[src/rtl/svc_uart_rx.sv]
// ---------------------------------------------------------------------------
// svc_uart_rx
//
// 8N1 UART receiver. Deserializes an asynchronous serial line into bytes and
// hands them out through a single-entry valid/ready buffer. Stop-bit errors
// and dropped bytes are reported as one-cycle pulses.
//
// Parameters
//   CLOCK_FREQ     system clock frequency in Hz
//   BAUD_RATE      line rate in bit/s
//
// Ports
//   clk            system clock, rising edge
//   rst_n          asynchronous active-low reset
//   urx_in         serial line, asynchronous to clk, idles high
//   urx_valid      a received byte is waiting in the buffer
//   urx_data       the received byte, stable while urx_valid is high
//   urx_ready      consumer takes the byte when urx_valid && urx_ready
//   urx_frame_err  one-cycle pulse when a stop bit is sampled low
//   urx_overrun    one-cycle pulse when a completed byte had to be dropped
// ---------------------------------------------------------------------------
module svc_uart_rx #(
    parameter int CLOCK_FREQ = 25_000_000,
    parameter int BAUD_RATE  = 115_200
) (
    input  logic       clk,
    input  logic       rst_n,
    input  logic       urx_in,
    output logic       urx_valid,
    output logic [7:0] urx_data,
    input  logic       urx_ready,
    output logic       urx_frame_err,
    output logic       urx_overrun
);

    localparam int DIV   = CLOCK_FREQ / BAUD_RATE;
    localparam int HALF  = DIV / 2;
    localparam int CNT_W = $clog2(DIV);

    // The start state only runs to mid-bit so that every later sample falls
    // in the middle of its bit; the other timed states run a full bit.
    localparam logic [CNT_W-1:0] LIM_HALF = CNT_W'(HALF - 1);
    localparam logic [CNT_W-1:0] LIM_BIT  = CNT_W'(DIV - 1);

    // With fewer than four clocks per bit there is no meaningful mid-bit.
    if (DIV < 4) begin : g_bad_div
        $error("svc_uart_rx: CLOCK_FREQ / BAUD_RATE must be at least 4");
    end

    typedef enum logic [2:0] {
        ST_IDLE,
        ST_START,
        ST_DATA,
        ST_STOP,
        ST_WAIT_HIGH
    } state_t;

    state_t           state;
    state_t           state_next;
    logic             rx_meta;
    logic             rx_s;
    logic [CNT_W-1:0] cnt;
    logic [2:0]       bit_idx;
    logic [7:0]       shift;
    logic             tick;
    logic             sample_bit;
    logic             byte_done;
    logic             stop_bad;

    // Two-flop synchronizer. Both flops reset high so that reset looks like
    // an idle line and never fakes a start bit.
    always_ff @(posedge clk or negedge rst_n) begin
        if (!rst_n) begin
            rx_meta <= 1'b1;
            rx_s    <= 1'b1;
        end else begin
            rx_meta <= urx_in;
            rx_s    <= rx_meta;
        end
    end

    // State register.
    always_ff @(posedge clk or negedge rst_n) begin
        if (!rst_n) begin
            state <= ST_IDLE;
        end else begin
            state <= state_next;
        end
    end

    // Next-state logic. A tick marks the sampling cycle of the current state;
    // all line decisions are taken on the synchronized value only.
    always_comb begin
        state_next = state;
        tick       = 1'b0;
        sample_bit = 1'b0;
        byte_done  = 1'b0;
        stop_bad   = 1'b0;
        case (state)
            ST_IDLE: begin
                if (!rx_s) begin
                    state_next = ST_START;
                end
            end
            ST_START: begin
                tick = (cnt == LIM_HALF);
                if (tick) begin
                    // Line already high again at mid start bit: a glitch.
                    state_next = rx_s ? ST_IDLE : ST_DATA;
                end
            end
            ST_DATA: begin
                tick = (cnt == LIM_BIT);
                if (tick) begin
                    sample_bit = 1'b1;
                    if (bit_idx == 3'd7) begin
                        state_next = ST_STOP;
                    end
                end
            end
            ST_STOP: begin
                tick = (cnt == LIM_BIT);
                if (tick) begin
                    if (rx_s) begin
                        byte_done  = 1'b1;
                        state_next = ST_IDLE;
                    end else begin
                        stop_bad   = 1'b1;
                        state_next = ST_WAIT_HIGH;
                    end
                end
            end
            ST_WAIT_HIGH: begin
                // A held-low line (break) must not retrigger a new frame.
                if (rx_s) begin
                    state_next = ST_IDLE;
                end
            end
            default: begin
                state_next = ST_IDLE;
            end
        endcase
    end

    // Bit timer. Restarts from zero on every state change and on every tick,
    // so each timed state measures its own interval from entry.
    always_ff @(posedge clk or negedge rst_n) begin
        if (!rst_n) begin
            cnt <= '0;
        end else if ((state_next != state) || tick) begin
            cnt <= '0;
        end else begin
            cnt <= cnt + CNT_W'(1);
        end
    end

    // Data shifter. Bits arrive LSB first, so each new bit enters at the top
    // and the first bit ends up in bit 0 after eight shifts.
    always_ff @(posedge clk or negedge rst_n) begin
        if (!rst_n) begin
            bit_idx <= 3'd0;
            shift   <= 8'h00;
        end else begin
            if (state != ST_DATA) begin
                bit_idx <= 3'd0;
            end else if (sample_bit) begin
                bit_idx <= bit_idx + 3'd1;
            end
            if (sample_bit) begin
                shift <= {rx_s, shift[7:1]};
            end
        end
    end

    // Single-entry output buffer. A completed byte is taken if the buffer is
    // empty or is being emptied in the same cycle; otherwise the new byte is
    // the one dropped, so the consumer always sees the oldest data.
    always_ff @(posedge clk or negedge rst_n) begin
        if (!rst_n) begin
            urx_valid <= 1'b0;
            urx_data  <= 8'h00;
        end else if (byte_done && (!urx_valid || urx_ready)) begin
            urx_valid <= 1'b1;
            urx_data  <= shift;
        end else if (urx_valid && urx_ready) begin
            urx_valid <= 1'b0;
        end
    end

    // Registered status pulses, high for the one cycle after the stop sample.
    always_ff @(posedge clk or negedge rst_n) begin
        if (!rst_n) begin
            urx_frame_err <= 1'b0;
            urx_overrun   <= 1'b0;
        end else begin
            urx_frame_err <= stop_bad;
            urx_overrun   <= byte_done && urx_valid && !urx_ready;
        end
    end

endmodule
[config.mk]
export PLATFORM = asap7
export DESIGN_NAME = svc_uart_rx
export DESIGN_NICKNAME = d
export VERILOG_FILES = /design/src/rtl/svc_uart_rx.sv
export SDC_FILE = /design/constraint.sdc
export NUM_CORES = 1
export LEC_CHECK = 0
export ABC_AREA = 1
export BUFFER_PORTS_ARGS = -buffer_cell BUFx4_ASAP7_75t_R
export CORE_MARGIN = 1.5
export CORE_UTILIZATION = 25
export CORNER = BC
export DETAILED_ROUTE_END_ITERATION = 6
export GPL_ROUTABILITY_DRIVEN = 1
export GPL_TIMING_DRIVEN = 0
export PLACE_DENSITY_LB_ADDON = 0.2
export SETUP_SLACK_MARGIN = 2.0
export SYNTH_ARGS = -nofsm -noshare
export SYNTH_HDL_FRONTEND = slang
export SYNTH_SLANG_ARGS = --single-unit
[constraint.sdc]
# times in ps, capacitances in fF
create_clock -name clk -period 230 [get_ports clk]
set_input_delay 23 -clock clk [delete_from_list [all_inputs] [get_ports clk]]
set_output_delay 23 -clock clk [all_outputs]
set_load 2 [all_outputs]
==> reports/results.ini, run 1 <==
[setup_path]
reg2reg_to=urx_data[0]$_DFFE_PN0P_
critPathKind=reg2reg
crit_required_ps=256
critPathLaunchType=register
endpoint_kind=register
reg2reg_depth=6
r2r-start=state[1]$_DFF_PN0_
cp-startpoint=state[1]$_DFF_PN0_
arrival_ps=218
reg2reg_slack_ps=37
critPathMaxFanout=9
crit_end=urx_data[0]$_DFFE_PN0P_

[cts]
clk_root_buffer_cell=BUFx2
numCtsBuffers=5
cts_max_level=2
tritoncts=done
insertion_delay_ps=39
clkSinkCount=35
cts_resized=0
path_clk_slew_ps=28
cts_max_path_buffers=2

[die]
dieWidth_um=13.4
die_h_um=13.4
core_um2=107
fp-row-count=38
start_util_pct=25.5
pin_count=15
dieArea_um2=181

[synthesis]
synth_simple_gate_area_share_pct=27.9
ys.flop_type=DFFASRHQNx1
ys.warnings.count=1
synthTopCellsByArea=DFFASRHQNx1, NOR2x1, NAND2x1
synthXorXnorAreaFrac_pct=4.12
synth_cell_types=26
synth_top_cell_by_area=DFFASRHQNx1
ys_ff_latch=35
syn-cell-area_um2=27.3
synth_seq_area_share_pct=48.7
synthAdderAreaFrac_pct=0
synth_comb_area_leader=simple AND/OR/NAND/NOR gates
async_flop_share_pct=100
postSynthAreaPerCell_um2=0.148
synth_compound_area_share_pct=12.1
yosysTopAreaCellShare_pct=48.7
postSynthCellCount=184

[cells_and_area]
design_area_um2=33.4
multi_input_area_um2=12.0
layout-drive-gt1-share_pct=23.0
syn_to_final_growth_pct=22.5
fin_nets=246
ff_latch_area_um2=13.3
filler_cell_count=516
post-route-util_pct=31.2
n_antenna_cell=0
final-instance-count-excl-fill=319

[sta]
post-route-period-util_pct=83.8
hold_viol=0
min_period_ps=193
whs_ps=3.10
fmax_mhz=5190
setup_viol=0
finClkSkew_ps=3.57
worst_slew_pin_slew_ps=64.4
slew_violations=0
relSlewSlack_pct=79.9
setup_slack_ps=37.2
rsz0062_at_grt=no
fin_setup_tns_ps=0

[power]
ir_worst_vdd_uv=2720
power_uw=313
p_leak_nw=17.1
p_per_area_mw_per_mm2=9370

[detailed_routing]
drt_iter0_drc=35
top_layer=M5
wl_per_cell_um=1.26
wl_um=401
postRouteAntennaNets=0
route.detailed.drc=0
dr_wl_m3_um=179
drt_first_pass_iters=4
wirelength_m2_um=190
vias=1551
vias_per_cell=4.86
wl_m4_um=24

[placed_design]
hpwl_um=307
pre_cts_ws_ps=41.5
port_buffers=14
place_congestion=0.503
dp.cells=308
dpl_cell_area_um2=32.4

[global_route]
grt_max_degree=36
track_usage_pct=2.96
grt_pass1_vias=1486
grt_pass1_wl_um=700
grt_remaining_overflow=0

[status]
status=finished, final reports clean

[flow_run]
drv_cap=0

[hold_path]
hold_class=in2async

-- sequential cells by signal, summed over array words and instances, names as in the netlist --
name           cells
shift              8
rx_meta            1
rx_s               1
urx_data           8
state              3
bit_idx            3
cnt                8
urx_valid          1
urx_overrun        1
urx_frame_err      1
-- layout by cell type (no fill, tap or decap) --
cell and count:
DFFASRHQNx1 35, NAND3x1 2, BUFx3 3, NOR2x2 3, TIEHIx1 35, AND3x1 1
INVx5 1, NAND2x1 16, INVx3 1, OA21x2 2, AND2x2 2, NAND2x2 5
BUFx12 1, AOI21x1 2, BUFx2 8, AO21x1 11, NOR3x1 5, BUFx4 14
AO31x2 1, OAI21x1 11, XOR2x2 5, XNOR2x2 2, OR4x1 8, AO21x2 1
INVx1 28, AND4x1 3, OR2x2 1, INVx2 5, OAI22x1 2, NOR2x1 28
BUFx4f 1
-- cell type report --
type	instances	area share [%]
Sequential cell	35	39.8
Clock buffer	6	1.79
Tap cell	76	6.64
Multi-Input combinational cell	111	36.1
Clock inverter	2	0.524
Inverter	33	4.54
Tie cell	35	4.59
Buffer	4	1.14
Timing Repair Buffer	17	4.94
-- report_power, final --
group          switching, mW  internal [mW]  leakage [nW]
sequential          0.000671          0.149          3.86
clock                 0.0844         0.0649         0.576
combinational         0.0108        0.00255          12.7
total                 0.0959          0.217          17.1
-- cells by family after synthesis --
group           Yosys count
flops                    35
xor+xnor                  7
buf+inv                  37
compound gates           30
other cells               1
simple gates             74
-- cells in the mapped netlist (3+ instances only) --
cell type / number
DFFASRHQNx1: 35
AO21x1: 11
NAND2x1: 16
INVx1: 28
NOR2x1: 28
XOR2x2: 5
OR4x1: 8
INVx2: 5
AND4x1: 3
OAI21x1: 11
BUFx3: 3
NAND2x2: 5
NOR3x1: 5
NOR2x2: 3
-- how the worst min path moves through the flow --
stage	endpoint	slack (ps)
6_report	urx_data[1]$_DFFE_PN0P_	3
5_1_grt	urx_frame_err$_DFF_PN0_	2
4_1_cts	state[1]$_DFF_PN0_	4
3_5_place_dp	rx_meta$_DFF_PN1_	29
3_3_place_gp	rx_meta$_DFF_PN1_	29
2_1_floorplan	rx_meta$_DFF_PN1_	-3
-- timing repair --
item,4_1_cts,5_1_grt
setup buffers,0,0
hold endpoints to repair,34,0
hold buffers,3,0
endpoints found under the setup margin,0,0
-- per-layer routing --
layer / vias up / global-route usage (%)
M1: 657 / -
M2: 846 / 7.07
M3: 36 / 5.36
M4: 12 / 1.36
M5: 0 / 0.767
M6: 0 / 0
M7: - / 0
-- critical path: stages (launching register included) --
cell	delay [ps]
DFFASRHQNx1	60
INVx1	20
NAND2x1	17
NOR2x2	17
NAND2x1	23
OR4x1	33
OAI21x1	6
Power figures use the tool's default switching activity.
==> run 2, diff against run 1 <==
--- a/config.mk
+++ b/config.mk
@@ -5,7 +5,7 @@
 export SDC_FILE = /design/constraint.sdc
 export NUM_CORES = 1
 export LEC_CHECK = 0
-export ABC_AREA = 1
+export ABC_AREA = 0
 export BUFFER_PORTS_ARGS = -buffer_cell BUFx4_ASAP7_75t_R
 export CORE_MARGIN = 1.5
 export CORE_UTILIZATION = 25
==> constraint.sdc (replaced) <==
# times in ps, capacitances in fF
create_clock -name clk -period 157 [get_ports clk]
set_input_delay 15.7 -clock clk [delete_from_list [all_inputs] [get_ports clk]]
set_output_delay 15.7 -clock clk [all_outputs]
set_load 2 [all_outputs]
==> run 2 against run 1 <==
Compared with the run above:
- the flow now finishes with violations (setup timing)
- clock power rose by 40%
- area after synthesis shrank 3.0%
- combinational power up 69%
- die area down 2.4%
- synthesized cell count down 1.1%
- register-to-register slack got worse by 60 ps
- fmax grew 7.4%
- critical path depth fell by 1
- utilization is 3.3 points higher
- clock skew increased by 0.33 ps
==> reports/results.ini, run 2 <==
[synthesis]
ys.flop_type=DFFASRHQNx1
synth.most_common_cell=DFFASRHQNx1
ys_top_cells_by_count=DFFASRHQNx1, INVx1, OR4x1
synth_seq_area_share_pct=50.2
postSynthCellCount=182
synth_top_cell_by_area=DFFASRHQNx1
synth_cell_types=29
async_flop_share_pct=100
synthTopCellsByArea=DFFASRHQNx1, OR4x1, OA21x2
yosysTopAreaCellShare_pct=50.2
ys.warnings.count=1
ys_ff_latch=35
postSynthAreaPerCell_um2=0.145
syn-cell-area_um2=26.4

[power]
p_int_uw=281
swShare_pct=33.9
p_leak_nw=20.7
p_per_area_mw_per_mm2=12100
power.share.clock_pct=48.8
ir_worst_vdd_uv=3600
seq_power_share_pct=45.9
power_uw=426
p_sw_uw=144
p_comb_share_pct=5.3

[cts]
cts_max_path_buffers=2
clkSinkCount=35
tritoncts=done
clk_root_buffer_cell=BUFx2
path_clk_slew_ps=27
cts_max_level=2
numCtsBuffers=5
insertion_delay_ps=40

[sta]
hold_viol=0
post-route-period-util_pct=114
relSlewSlack_pct=65.7
worst_slew_pin_slew_ps=110
fmax_mhz=5570
setup_slack_ps=-22.5
min_period_ps=179
finClkSkew_ps=3.90
slew_violations=0
rsz0062_at_grt=yes
setup_viol=33
fin_setup_tns_ps=-490

[setup_path]
reg2reg_to=cnt[4]$_DFF_PN0_
reg2reg_depth=5
critPathMaxFanout=6
arrival_ps=206
endpoint_kind=register
critPathKind=reg2reg
reg2reg_slack_ps=-22
r2r-start=cnt[0]$_DFF_PN0_
critPathLaunchType=register
crit_required_ps=184

[cells_and_area]
final-instance-count-excl-fill=341
filler_cell_count=518
fin_nets=270
final_cell_mix=DFFASRHQNx1, TIEHIx1, INVx1
n_antenna_cell=0
post-route-util_pct=34.5
layout-drive-gt1-share_pct=40.4
syn_to_final_growth_pct=33.8
reg.largest.list=cnt x8, shift x8, urx_data x8
ff_latch_area_um2=13.3
multi_input_area_um2=11.1

[die]
start_util_pct=25.8
pin_count=15
core_um2=102
fp-row-count=37
dieArea_um2=176
dieWidth_um=13.3
die_h_um=13.3

[detailed_routing]
route.detailed.drc=0
drt_first_pass_iters=3
wl_um=538
vias=1897
vias_per_cell=5.56
drt_iter0_drc=40
postRouteAntennaNets=0
wl_per_cell_um=1.58

[placed_design]
dp.cells=304
place_congestion=0.521
hpwl_um=352
port_buffers=14
pre_cts_ws_ps=-28.9

[status]
status=finished with violations
violations=setup timing

[global_route]
grt_pass1_vias=1764
grt_remaining_overflow=0
grt_pass1_wl_um=863
track_usage_pct=3.79
grt_max_degree=34

[flow_run]
drv_cap=0

[hold_path]
hold_class=in2async

-- run 2: cell types whose count changed after synthesis, sizes merged, moves of 5 or more --
cell   before  now
OA21        2   20
BUF         4    9
NOR2       31    7
NAND2      21    3
OAI21      11    2
AO21       12    3
AND3        1   18
OR3         0    5
OR4         8   22
NOR3        5    0
-- run 2: worst max-delay path, stage by stage, from the launching register on --
cell,delay (ps)
DFFASRHQNx1,57
BUFx3,21
OR3x4,31
OR2x2,18
XNOR2x2,20
AND3x2,20
-- run 2: final cells by class --
class | count | area share (%)
plain buffers | 8 | 2.60
clock buffers | 6 | 1.53
clock inverters | 2 | 0.536
inverters | 35 | 4.37
multi-input cells | 102 | 31.3
flip-flops and latches | 35 | 37.5
well taps | 74 | 6.11
tie cells | 35 | 4.33
repair buffers | 44 | 11.7
-- run 2: stage by stage --
step | hold slack (ps) | instance area (µm²)
after global routing | 0.972 | 35.3
after CTS | 0.357 | 35.2
after floorplan | -10.1 | 28.1
after global placement | 22.0 | 31.7
final | 2.53 | 35.3
after detailed placement | 22.0 | 31.7
-- run 2: power groups by stage --
stage	clock [mW]	sequential, mW	combinational, mW
floorplan	0	0.202	0.00925
global placement	0	0.202	0.0189
detailed placement	0	0.202	0.0190
CTS	0.215	0.196	0.0229
global route	0.225	0.196	0.0247
finish	0.208	0.195	0.0227
-- run 2: cells by family (layout without fill, tap and decap cells) --
kind of cell	after synthesis	in the layout	synth area share (%)
other	1	35	0.166
AND/OR/NAND/NOR	67	67	24.9
XOR/XNOR	5	5	3.04
AO/OA/AOI/OAI	30	30	13.2
flip-flops	35	35	50.2
buffers and inverters	44	95	8.44
-- run 2: how the worst max path moves through the flow --
stage                     start                      end  slack, ps  cells after the start
5_1_grt        cnt[0]$_DFF_PN0_         cnt[3]$_DFF_PN0_        -27                      4
4_1_cts        cnt[0]$_DFF_PN0_         cnt[4]$_DFF_PN0_        -22                      5
6_report       cnt[0]$_DFF_PN0_         cnt[4]$_DFF_PN0_        -22                      5
3_3_place_gp   cnt[3]$_DFF_PN0_  urx_data[5]$_DFFE_PN0P_        -29                      5
3_5_place_dp   cnt[3]$_DFF_PN0_  urx_data[5]$_DFFE_PN0P_        -29                      5
2_1_floorplan  cnt[0]$_DFF_PN0_         cnt[0]$_DFF_PN0_        -15                      4
-- run 2: routing by layer --
| layer | vias up | track usage (%) | wire (µm) |
|---|---|---|---|
| M7 | - | 0 | 0 |
| M6 | 0 | 0 | 0 |
| M5 | 0 | 1.55 | 16 |
| M4 | 15 | 1.11 | 26 |
| M3 | 52 | 7.48 | 269 |
| M2 | 1071 | 8.37 | 225 |
| M1 | 759 | - | - |
-- run 2: timing repair --
item | in CTS | in global routing
setup endpoints to repair | 33 | 33
hold buffers | 7 | 0
pin swaps | 23 | 6
setup buffers | 19 | 3
hold endpoints to repair | 36 | 0
gates cloned | 1 | 0
resized for setup | 12 | 1
==> run 3, diff against run 2 <==
==> constraint.sdc (replaced) <==
# times in ps, capacitances in fF
create_clock -name clk -period 180 [get_ports clk]
set_input_delay 18 -clock clk [delete_from_list [all_inputs] [get_ports clk]]
set_output_delay 18 -clock clk [all_outputs]
set_load 2 [all_outputs]
==> run 3 against run 2 <==
Compared with the run above:
- the run now ends clean
- cell count decreased by 1.5%
- register-to-register slack improved by 25 ps
- highest routed layer unchanged
- flip-flop and latch count unchanged
- utilization decreased by 0.75 points
- worst setup slack improved by 25 ps
- clock power decreased by 9%
- critical path type unchanged
- sequential power decreased by 13%
==> reports/results.ini, run 3 (synthesis results as in run 2) <==
[status]
status=finished, final reports clean

[global_route]
grt_remaining_overflow=0
track_usage_pct=3.76
grtUsagem2_pct=8.75
use_m3_pct=7.09
m4_usage_pct=1.02
grt_pass1_wl_um=861
busiest_layer=M2
grt_pass1_vias=1795
grt_max_degree=27

[cells_and_area]
filler_cell_count=523
final_cell_mix=DFFASRHQNx1, TIEHIx1, INVx1
post-route-util_pct=33.7
syn_to_final_growth_pct=30.8
reg.largest.list=cnt x8, shift x8, urx_data x8
layout-drive-gt1-share_pct=39.3
fin_nets=265
ff_latch_area_um2=13.3
n_antenna_cell=0
multi_input_area_um2=10.9
final-instance-count-excl-fill=336

[setup_path]
crit_required_ps=206
critPathLaunchType=register
critPathMaxFanout=5
reg2reg_slack_ps=2
arrival_ps=203
endpoint_kind=register
critPathKind=reg2reg

[detailed_routing]
drt_first_pass_iters=3
vias=1910
vias_per_cell=5.68
postRouteAntennaNets=0
wl_per_cell_um=1.59
route.detailed.drc=0
drt_iter0_drc=41
wl_um=533

[power]
p_per_area_mw_per_mm2=11000
p_leak_nw=19.7
ir_worst_vdd_uv=2800
power_uw=379

[die]
pin_count=15
dieArea_um2=176
fp-row-count=37
die_h_um=13.3
core_um2=102
start_util_pct=25.8
dieWidth_um=13.3

[sta]
fmax_mhz=5630
min_period_ps=178
hold_viol=0
finClkSkew_ps=3.78
fin_setup_tns_ps=0
rsz0062_at_grt=yes
setup_viol=0
worst_slew_pin_slew_ps=52.1
post-route-period-util_pct=98.7
slew_violations=0
relSlewSlack_pct=83.7

[placed_design]
port_buffers=14
dp.cells=304
place_congestion=0.528
hpwl_um=356

[cts]
cts_max_path_buffers=2
path_clk_slew_ps=25
insertion_delay_ps=39
tritoncts=done
clkSinkCount=35
cts_max_level=2
clk_root_buffer_cell=BUFx2
numCtsBuffers=5

[flow_run]
drv_cap=0

[hold_path]
hold_class=in2reg

[run 3: worst paths after layout]
kind / cells after the start / end / start
setup / recovery: 5 / cnt[4]$_DFF_PN0_ / cnt[1]$_DFF_PN0_
hold / removal: 3 / rx_meta$_DFF_PN1_ / urx_in
setup reg to reg: 5 / cnt[4]$_DFF_PN0_ / cnt[1]$_DFF_PN0_
hold reg to reg: 1 / rx_s$_DFF_PN1_ / rx_meta$_DFF_PN1_
max in group asynchronous: 4 / shift[1]$_DFFE_PN0P_ / rst_n
min in group asynchronous: 3 / urx_data[3]$_DFFE_PN0P_ / rst_n
[run 3: repair_timing]
| item | in CTS | in global routing |
|---|---|---|
| hold buffers | 5 | 0 |
| endpoints found under the setup margin | 27 | 19 |
| cloned | 0 | 0 |
| setup buffers | 13 | 8 |
| pin swaps | 6 | 6 |
| endpoints found under the hold margin | 36 | 0 |
| gates resized for setup | 5 | 5 |
[run 3: layer usage]
layer	part of all wire, %	routed length (µm)
M7	0	0
M6	0	0
M5	2.8	15
M4	5.6	30
M3	48	255
M2	43	231
[run 3: layout make-up]
class / instances / share of cell area [%]
Tap cell: 74 / 6.24
Multi-Input combinational cell: 102 / 31.5
Tie cell: 35 / 4.43
Sequential cell: 35 / 38.4
Inverter: 35 / 4.51
Clock buffer: 7 / 1.94
Timing Repair Buffer: 40 / 10.5
Clock inverter: 1 / 0.253
Buffer: 7 / 2.19
[run 3: critical path, stage by stage, from the launching register on]
cell	delay, ps
DFFASRHQNx1	54
BUFx3	19
OR3x4	33
OR2x2	18
XNOR2x2	20
AND3x2	20
[run 3: metrics by stage]
| step | hold slack (ps) | instance area [µm²] | setup slack [ps] |
|---|---|---|---|
| 6_report | 5.09 | 34.6 | 2.31 |
| 5_1_grt | 2.06 | 34.6 | -3.03 |
| 4_1_cts | 3.81 | 33.8 | 2.11 |
| 3_5_place_dp | 24.3 | 31.5 | -8.67 |
| 3_3_place_gp | 24.3 | 31.5 | -10.6 |
| 2_1_floorplan | -7.79 | 27.9 | 5.03 |
[run 3: power by group]
group	internal (mW)	switching, mW
Combinational	0.00418	0.0148
Clock	0.0856	0.104
Sequential	0.170	0.000870
